===== config.mk =====
export PLATFORM = asap7
export DESIGN_NAME = pipe_hazard_ctrl
export DESIGN_NICKNAME = d
export VERILOG_FILES = /design/src/rtl/pipe_hazard_ctrl_pkg.sv /design/src/rtl/pipe_hazard_ctrl_hazard_detect.sv /design/src/rtl/pipe_hazard_ctrl.sv
export SDC_FILE = /design/constraint.sdc
export NUM_CORES = 1
export LEC_CHECK = 0
export BUFFER_PORTS_ARGS = -buffer_cell BUFx4_ASAP7_75t_R
export CAP_MARGIN = 20
export CORE_UTILIZATION = 45
export CORNER = WC
export CTS_CLUSTER_SIZE = 10
export DETAILED_ROUTE_END_ITERATION = 10
export PLACE_DENSITY = 0.82
export SYNTH_ARGS = -nofsm -noshare
export SYNTH_HDL_FRONTEND = slang
export SYNTH_SLANG_ARGS = --single-unit

===== constraint.sdc =====
# times in ps, capacitances in fF
create_clock -name clk -period 500 [get_ports clk]
set_clock_uncertainty 10 [all_clocks]
set_input_delay 100 -clock clk [delete_from_list [all_inputs] [get_ports clk]]
set_output_delay 100 -clock clk [all_outputs]
set_load 1 [all_outputs]

===== src/rtl/pipe_hazard_ctrl_pkg.sv =====
// LC-3b shared pipeline types: controller state encoding
// and the bundle of interstage load/squash controls.
package lc3b_types;

  typedef enum logic [1:0] {
    PS_INIT   = 2'd0,
    PS_RUN    = 2'd1,
    PS_DSTALL = 2'd2
  } lc3b_pipe_state;

  typedef struct packed {
    logic load_pc;
    logic load_ifid;
    logic load_idex;
    logic load_exme;
    logic load_mewb;
    logic squash_ifid;
    logic squash_idex;
    logic squash_exme;
    logic squash_mewb;
  } lc3b_pipe_ctrl;

  localparam lc3b_pipe_ctrl CTRL_FLUSH  = 9'b00000_1111;
  localparam lc3b_pipe_ctrl CTRL_NORMAL = 9'b11111_0000;
  localparam lc3b_pipe_ctrl CTRL_DMISS  = 9'b00001_0001;
  localparam lc3b_pipe_ctrl CTRL_REDIR  = 9'b11111_1110;
  localparam lc3b_pipe_ctrl CTRL_LDUSE  = 9'b00111_0100;
  localparam lc3b_pipe_ctrl CTRL_IMISS  = 9'b01111_1000;

endpackage


===== src/rtl/pipe_hazard_ctrl_hazard_detect.sv =====
// Load-use compare between the ID/EX load and IF/ID sources.
// Purely combinational so the forwarding unit can share it.
module hazard_detect (
  input  logic       mem_read,
  input  logic [2:0] dest,
  input  logic [2:0] src1,
  input  logic [2:0] src2,
  input  logic       use1,
  input  logic       use2,
  output logic       hazard
);

  assign hazard = mem_read &
    ((use1 & (src1 == dest)) |
     (use2 & (src2 == dest)));

endmodule


===== src/rtl/pipe_hazard_ctrl.sv =====
// Central stall/squash controller for the 5-stage LC-3b pipe,
// with saturating perf counters and a sticky dcache-hang flag.
module pipe_hazard_ctrl
  import lc3b_types::*;
#(
  parameter int INIT_CYC   = 2,
  parameter int CNT_W      = 16,
  parameter int HANG_LIMIT = 1023
) (
  input  logic             clk,
  input  logic             reset,
  input  logic             icache_resp,
  input  logic             dcache_req,
  input  logic             dcache_resp,
  input  logic             idex_mem_read,
  input  logic [2:0]       idex_dest,
  input  logic [2:0]       ifid_src1,
  input  logic [2:0]       ifid_src2,
  input  logic             ifid_use1,
  input  logic             ifid_use2,
  input  logic             br_taken,
  output logic             load_pc,
  output logic             load_ifid,
  output logic             load_idex,
  output logic             load_exme,
  output logic             load_mewb,
  output logic             squash_ifid,
  output logic             squash_idex,
  output logic             squash_exme,
  output logic             squash_mewb,
  output logic [1:0]       ctrl_state,
  output logic [CNT_W-1:0] stall_cnt,
  output logic [CNT_W-1:0] squash_cnt,
  output logic             hang_err
);

  localparam int HW = $clog2(HANG_LIMIT + 1);
  localparam logic [HW-1:0] HANG_LIM = HW'(HANG_LIMIT);

  lc3b_pipe_state state_q;
  lc3b_pipe_state state_d;
  lc3b_pipe_ctrl  ctrl;
  logic [3:0]     init_cnt;
  logic [HW-1:0]  hang_cnt;
  logic           hazard;
  logic           dmiss;
  logic           take_br;

  hazard_detect u_hazard_detect (
    .mem_read (idex_mem_read),
    .dest     (idex_dest),
    .src1     (ifid_src1),
    .src2     (ifid_src2),
    .use1     (ifid_use1),
    .use2     (ifid_use2),
    .hazard   (hazard)
  );

  assign dmiss = dcache_req & ~dcache_resp;

  always_comb begin
    ctrl    = CTRL_FLUSH;
    state_d = state_q;
    take_br = 1'b0;
    if (reset) begin
      unique case (state_q)
        PS_INIT: begin
          if (init_cnt <= 4'd1)
            state_d = PS_RUN;
        end
        PS_RUN: begin
          if (dmiss) begin
            ctrl    = CTRL_DMISS;
            state_d = PS_DSTALL;
          end else if (br_taken) begin
            ctrl    = CTRL_REDIR;
            take_br = 1'b1;
          end else if (hazard) begin
            ctrl = CTRL_LDUSE;
          end else if (!icache_resp) begin
            ctrl = CTRL_IMISS;
          end else begin
            ctrl = CTRL_NORMAL;
          end
        end
        PS_DSTALL: begin
          // A memory op never redirects, so br_taken is not looked at here.
          if (!dcache_resp) begin
            ctrl = CTRL_DMISS;
          end else begin
            state_d = PS_RUN;
            if (hazard)
              ctrl = CTRL_LDUSE;
            else if (!icache_resp)
              ctrl = CTRL_IMISS;
            else
              ctrl = CTRL_NORMAL;
          end
        end
        default: state_d = PS_INIT;
      endcase
    end
  end

  always_ff @(posedge clk) begin
    if (!reset) begin
      state_q    <= PS_INIT;
      init_cnt   <= 4'(INIT_CYC);
      stall_cnt  <= '0;
      squash_cnt <= '0;
      hang_cnt   <= '0;
      hang_err   <= 1'b0;
    end else begin
      state_q <= state_d;
      if (state_q == PS_INIT && init_cnt != 4'd0)
        init_cnt <= init_cnt - 4'd1;
      if (state_q != PS_INIT && !ctrl.load_pc && stall_cnt != '1)
        stall_cnt <= stall_cnt + CNT_W'(1);
      if (take_br && squash_cnt != '1)
        squash_cnt <= squash_cnt + CNT_W'(1);
      if (state_q == PS_DSTALL) begin
        if (hang_cnt != HANG_LIM)
          hang_cnt <= hang_cnt + HW'(1);
        if (hang_cnt >= HANG_LIM - HW'(1))
          hang_err <= 1'b1;
      end else begin
        hang_cnt <= '0;
      end
    end
  end

  assign load_pc     = ctrl.load_pc;
  assign load_ifid   = ctrl.load_ifid;
  assign load_idex   = ctrl.load_idex;
  assign load_exme   = ctrl.load_exme;
  assign load_mewb   = ctrl.load_mewb;
  assign squash_ifid = ctrl.squash_ifid;
  assign squash_idex = ctrl.squash_idex;
  assign squash_exme = ctrl.squash_exme;
  assign squash_mewb = ctrl.squash_mewb;
  assign ctrl_state  = state_q;

endmodule


==> results of run 1 <==
cells by family (layout without fill, tap and decap cells):
| group | Yosys count | count (layout) | share of synthesized area, % |
|---|---|---|---|
| flops | 49 | 49 | 35.92 |
| simple gates | 123 | 123 | 28.81 |
| compound gates | 61 | 63 | 17.78 |
| xor+xnor | 17 | 17 | 6.855 |
| buf+inv | 75 | 173 | 10.63 |
worst reg2reg max path, stage by stage, from the launching register on:
cell and delay [ps]:
DFFHQNx1 96, OR4x2 69, OR5x2 89, OR5x2 118
AND5x1 53, XNOR2x2 44, AND2x2 27
sequential cells by signal, summed over array words and instances, names as in the netlist:
signal	count
ctrl_state	2
hang_cnt	10
hang_err	1
init_cnt	4
squash_cnt	16
stall_cnt	16
layout make-up:
type,count,area share (%)
multi-input cells,203,42.61
well taps,68,3.815
flip-flops and latches,49,27.49
repair buffers,113,20.22
clock buffers,6,1.094
clock inverters,2,0.2805
inverters,52,4.488
power by group through the flow:
stage / clock [mW] / combinational [mW] / sequential, mW
4_1_cts: 0.0460 / 0.0658 / 0.0999
3_5_place_dp: 0 / 0.0574 / 0.104
2_1_floorplan: 0 / 0.0422 / 0.104
6_report: 0.0456 / 0.0756 / 0.0999
3_3_place_gp: 0 / 0.0570 / 0.104
5_1_grt: 0.0481 / 0.0785 / 0.100
routing by layer:
metal | track usage, % | wire length, um | vias up
M7 | 0 | 0 | -
M6 | 0 | 0 | 0
M5 | 2.394 | 36 | 0
M4 | 2.314 | 73 | 42
M3 | 14.36 | 385 | 182
M2 | 15.81 | 313 | 1637
M1 | - | - | 1283
worst max-delay path by stage:
stage / from / endpoint / slack, ps / depth (start not counted)
finish: squash_cnt[1]$_SDFFE_PN0P_ / squash_cnt[3]$_SDFFE_PN0P_ / -27 / 6
global route: ctrl_state[0]$_SDFFE_PN0P_ / load_pc / -35 / 6
CTS: squash_cnt[1]$_SDFFE_PN0P_ / squash_cnt[3]$_SDFFE_PN0P_ / -21 / 6
detailed placement: squash_cnt[3]$_SDFFE_PN0P_ / squash_cnt[3]$_SDFFE_PN0P_ / -19 / 6
global placement: squash_cnt[3]$_SDFFE_PN0P_ / squash_cnt[3]$_SDFFE_PN0P_ / -12 / 6
floorplan: squash_cnt[0]$_SDFFE_PN0P_ / squash_cnt[10]$_SDFFE_PN0P_ / -39 / 8
cell usage in the layout (no fill, tap or decap), drive strengths merged, types with 12 or more instances in the layout:
| cell type | synthesis | layout |
|---|---|---|
| NAND2 | 20 | 20 |
| DFFHQN | 49 | 49 |
| BUF | 23 | 119 |
| NOR2 | 16 | 16 |
| AO21 | 17 | 17 |
| INV | 52 | 54 |
| OR3 | 12 | 12 |
| AND2 | 17 | 17 |
| OA21 | 12 | 12 |
| AND3 | 24 | 24 |
| OR4 | 13 | 13 |
what timing repair did:
| action | CTS | global route |
|---|---|---|
| pin swaps | 15 | 20 |
| cloned | 0 | 2 |
| resized for setup | 22 | 11 |
| setup endpoints to repair | 20 | 34 |
| setup buffers | 16 | 8 |
per-stage QoR:
step | setup WS, ps | cell area (sq um) | cells | hold WS [ps]
floorplan | -38.56 | 39.79 | 325 | 69.57
global placement | -11.99 | 48.38 | 462 | 72.36
detailed placement | -18.87 | 48.38 | 462 | 74.87
CTS | -21.38 | 50.58 | 483 | 41.32
global route | -35.12 | 51.98 | 493 | 38.97
finish | -26.83 | 51.98 | 493 | 42.51
==> metrics.txt, run 1 <==
failing checks setup timing; final setup margin -26.83 ps; clock root cell BUFx2; Cells after Synth 325; relative slew slack 69.48%; Highest Clock Rate 1898 MHz; worst hold start reset; Hold Path End ctrl_state[1]$_SDFFE_PN0P_; Leak 801.8 nW; Slew @ Worst Pin 97.67 ps; WL final 809 um; vias in the first global route a little under 3000; I/O pin total 62; synthesized area per cell 0.1224 sq um; Post-DP HPWL 594.3 um; Setup crit end kind register; power after layout 0.2211 mW; Worst VDD drop 1300 uV; top-count cell post-synth DFFHQNx1; Multi-input gate area 22.15 sq um; hold crit path type input port to register; CP bufs+invs 0; Int Pwr around 0.15 mW; Min-Delay Path Depth 2; # H-tree levels 2; gpl congestion 0.5510; WL per Instance 1.641 um; layout cell share with drive strength beyond 1 49.41%; Yosys reg bits 49; GRT overflow 0; register area 14.29 sq um; Tot GR Track Use 7.163%; Post-DRT Antenna Nets 0; switch share 29.90%; sequential area share after synthesis 35.92%; largest net degree at the start of global routing 20; Slowest-stage cell, CP OR5x2; Critical Path RT 555 ps; WP data arrival 582 ps; worst r2r src squash_cnt[1]$_SDFFE_PN0P_; number of max-cap violations 0; setup TNS -228.9 ps; router iterations before antenna repair 3; synthesis-to-layout area growth 30.68%; Worst Reg2Reg Path Length in Cells 6; crit path cell chain OR4x2, OR5x2, OR5x2, AND5x1, XNOR2x2, AND2x2; worst r2r dst squash_cnt[3]$_SDFFE_PN0P_; top area cells in the synthesized netlist DFFHQNx1 (36%), INVx1 (5.3%), AND3x1 (5.1%); CTS clk-pin slew, worst paths 76 ps; Synth top area share 35.92%; clock tree sinks 49; Final Setup Violations 17; fin. max-slew vios 0; fin crit share 105.4%; Crit Path Category register to register; buffer depth of the longest clock path 2; nets between 400 and 500; starting density of the core 46.38%; post-layout util 60.61%; Clk pwr share 20.6%; drt drc 0; CP dominant cell by count OR5x2; Post-synth top flop DFFHQNx1; Period minus WS final between 500 and 600 ps; cts hold-fix bufs 0; PortBufs between 60 and 70; Die ar. 130.0 sq um; reg2reg setup slack -27 ps; Comb power frac 34.2%; Worst-Skew Late Latency 88 ps; via density per instance 6.377; Synth cell types 35; first-pass GRT wire length 1281 um; synthesized area 39.77 sq um; startpoint types register; Yosys warning total 1; crit-path max cell delay roughly 120 ps; CP max FO 8; syn nets 343; Initial DRC Count 90; via count 3144; fill cell count 445; Die X 11.40 um; Std-Cell Rows 34; CORE AREA 85.76 sq um; Die H between 10 and 15 um; Net Switching ~0.066 mW; unrepaired setup endpoints after global routing true; Hold Vio Cnt, Final 0; Antenna Cells 0; post-synth top area cell DFFHQNx1; outcome finished with violations; number of CTS-inserted buffers 5; family with the most delay on the worst path simple AND/OR/NAND/NOR gates; Synth async-reset ratio 0%; Reg power frac a little under half; power per cell area 4254 nW/um^2; top post-synthesis cells by count DFFHQNx1 (49), INVx1 (48), AND3x1 (23), NAND2x1 (20), BUFx2 (18); CTS tree done
No activity file was read; power rests on OpenSTA's default activity.
==> run 2: changes to the inputs <==
--- a/config.mk
+++ b/config.mk
@@ -7,11 +7,13 @@
 export LEC_CHECK = 0
 export BUFFER_PORTS_ARGS = -buffer_cell BUFx4_ASAP7_75t_R
 export CAP_MARGIN = 20
-export CORE_UTILIZATION = 45
+export CELL_PAD_IN_SITES_DETAIL_PLACEMENT = 0
+export CELL_PAD_IN_SITES_GLOBAL_PLACEMENT = 1
+export CORE_UTILIZATION = 43
 export CORNER = WC
 export CTS_CLUSTER_SIZE = 10
 export DETAILED_ROUTE_END_ITERATION = 10
-export PLACE_DENSITY = 0.82
+export PLACE_DENSITY = 0.92
 export SYNTH_ARGS = -nofsm -noshare
 export SYNTH_HDL_FRONTEND = slang
 export SYNTH_SLANG_ARGS = --single-unit
==> constraint.sdc (replaced) <==
# times in ps, capacitances in fF
create_clock -name clk -period 580 [get_ports clk]
set_clock_uncertainty 10 [all_clocks]
set_input_delay 116 -clock clk [delete_from_list [all_inputs] [get_ports clk]]
set_output_delay 116 -clock clk [all_outputs]
set_load 1 [all_outputs]
==> run 2 against run 1 <==
  * Sequential share of layout area rose by 2.4 points
  * Register-to-register slack gained 42 ps
  * Non-clock buffer count fell by 41
  * Worst setup slack gained 42 ps
  * Core utilization shrank 7.6 points
  * Combinational power shrank 38%
  * The flow now finishes without violations
  * Critical path depth unchanged
  * Cell count is 8.5% lower
  * Worst hold slack better by 13 ps
  * Cell area decreased by 7.8%
==> metrics.txt, run 2 (same netlist as run 1, synthesis figures left out) <==
most common cell after layout, fill and taps aside BUFx4; area post-placement 46.80 sq um; number of CTS-inserted buffers 5; clock tree sinks 49; Hold Vio Cnt, Final 0; Worst-Skew Late Latency around 86 ps; power per cell area 3766 nW/um^2; Worst Reg2Reg Path Length in Cells 6; synthesis-to-layout area growth 20.46%; Highest Clock Rate roughly 1800 MHz; WL M2 about 290 um; WL final 721 um; # H-tree levels 2; CP max FO 8; register area 14.30 sq um; cts hold-fix bufs 0; layout cell share with drive strength beyond 1 41.73%; Critical Path RT 642 ps; Die ar. 135.0 sq um; vias in the first global route between 2000 and 3000; Slew @ Worst Pin around 170 ps; post-route cell area around 48 sq um; buffer depth of the longest clock path 2; WL per Instance 1.599 um; clock root cell BUFx2; CTS tree done; biggest regs squash_cnt: 16 flops, stall_cnt: 16 flops, hang_cnt: 10 flops; Min-Delay Path Depth 2; DR WL M4 59 um; Die X ~12 um; PortBufs 61; Initial DRC Count 93; I/O pin total 62; hold crit path type input port to register; router iterations before antenna repair 2; gpl congestion 0.5240; starting density of the core 44.04%; GRT overflow 0; Worst VDD drop 1812 uV; Multi-input gate area 21.27 sq um; Post-DP HPWL between 500 and 600 um; relative slew slack 47.58%; Setup crit end kind register; WP data arrival 627 ps; Std-Cell Rows 35; Period minus WS final 564.9 ps; unrepaired setup endpoints after global routing false; setup TNS 0 ps; Crit Path Category register to register; CTS clk-pin slew, worst paths ~67 ps; outcome finished, final reports clean; largest net degree at the start of global routing 31; fill cell count 493; nets around 400; most frequent cells in the layout BUFx4 (61), INVx1 (48), DFFHQNx1 (48), AND3x1 (23), NAND2x1 (20); Leak 711.5 nW; WL M3 approximately 330 um; Tot GR Track Use 6.618%; drt drc 0; Die H 11.62 um; number of max-cap violations 0; via count 2906; fin. max-slew vios 0; Post-DRT Antenna Nets 0; CORE AREA between 90 and 100 sq um; via density per instance 6.443; Antenna Cells 0; Final Setup Violations 0; fin crit share 97.40%; first-pass GRT wire length 1203 um; startpoint types register
[run 2: changes by cell type in the layout (fill, tap and decap cells not counted), moves of 5 or more]
cell	delta
BUFx2	-28
BUFx3	-11
BUFx4	+6
BUFx6f	-5
NAND2x1	+5
NAND2x2	-5
[run 2: worst paths after layout]
| path | slack (ps) | start | endpoint |
|---|---|---|---|
| worst max-delay path | 15 | squash_cnt[2]$_SDFFE_PN0P_ | squash_cnt[3]$_SDFFE_PN0P_ |
| worst min register to register | 73 | squash_cnt[15]$_SDFFE_PN0P_ | squash_cnt[14]$_SDFFE_PN0P_ |
| worst max register to register | 15 | squash_cnt[2]$_SDFFE_PN0P_ | squash_cnt[3]$_SDFFE_PN0P_ |
| worst min-delay path | 55 | reset | hang_err$_SDFFE_PN0P_ |
[run 2: critical path: stages (launching register included)]
cell and delay (ps):
DFFHQNx1 106, OR4x2 86, OR5x2 100, OR5x1 112, AND5x1 64, XNOR2x2 45
AND2x2 28
[run 2: per-stage QoR]
step                instances  hold slack (ps)  power, mW  setup slack, ps  util, %
CTS                       451            54.31     0.1811            15.52    53.03
detailed placement        442            73.56     0.1361            20.21    51.82
global placement          442            72.59     0.1358            28.65    51.82
floorplan                 325            69.57     0.1259            41.07        -
global route              451            47.95     0.1860           0.8759    53.04
finish                    451            55.49     0.1804            15.08    53.04
[run 2: power by group]
part           switching [mW]  internal [mW]  leakage (nW)  total (mW)
combinational          0.0233         0.0228           570      0.0467
sequential            0.00241         0.0837           125      0.0862
clock                  0.0246         0.0229          16.5      0.0475
total                  0.0503          0.129           711       0.180
[run 2: layout make-up]
type	instances	share of cell area (%)
tap	70	4.260
timing repair buffer	72	14.70
inverter	52	4.869
sequential	49	29.85
multi-input combinational	201	44.40
clock buffer	7	1.917
[run 2: repair_timing]
action | in CTS | in global routing
setup buffers | 2 | 0
setup endpoints to repair | 3 | 1
gates resized for setup | 1 | 1
[run 2: routing by layer]
metal	GRT usage (%)	vias up	part of all wire (%)
M7	0	-	0
M6	0	0	0
M5	2.510	0	5.4
M4	2.306	43	8.2
M3	13.00	140	46
M2	14.53	1533	40
M1	-	1190	-
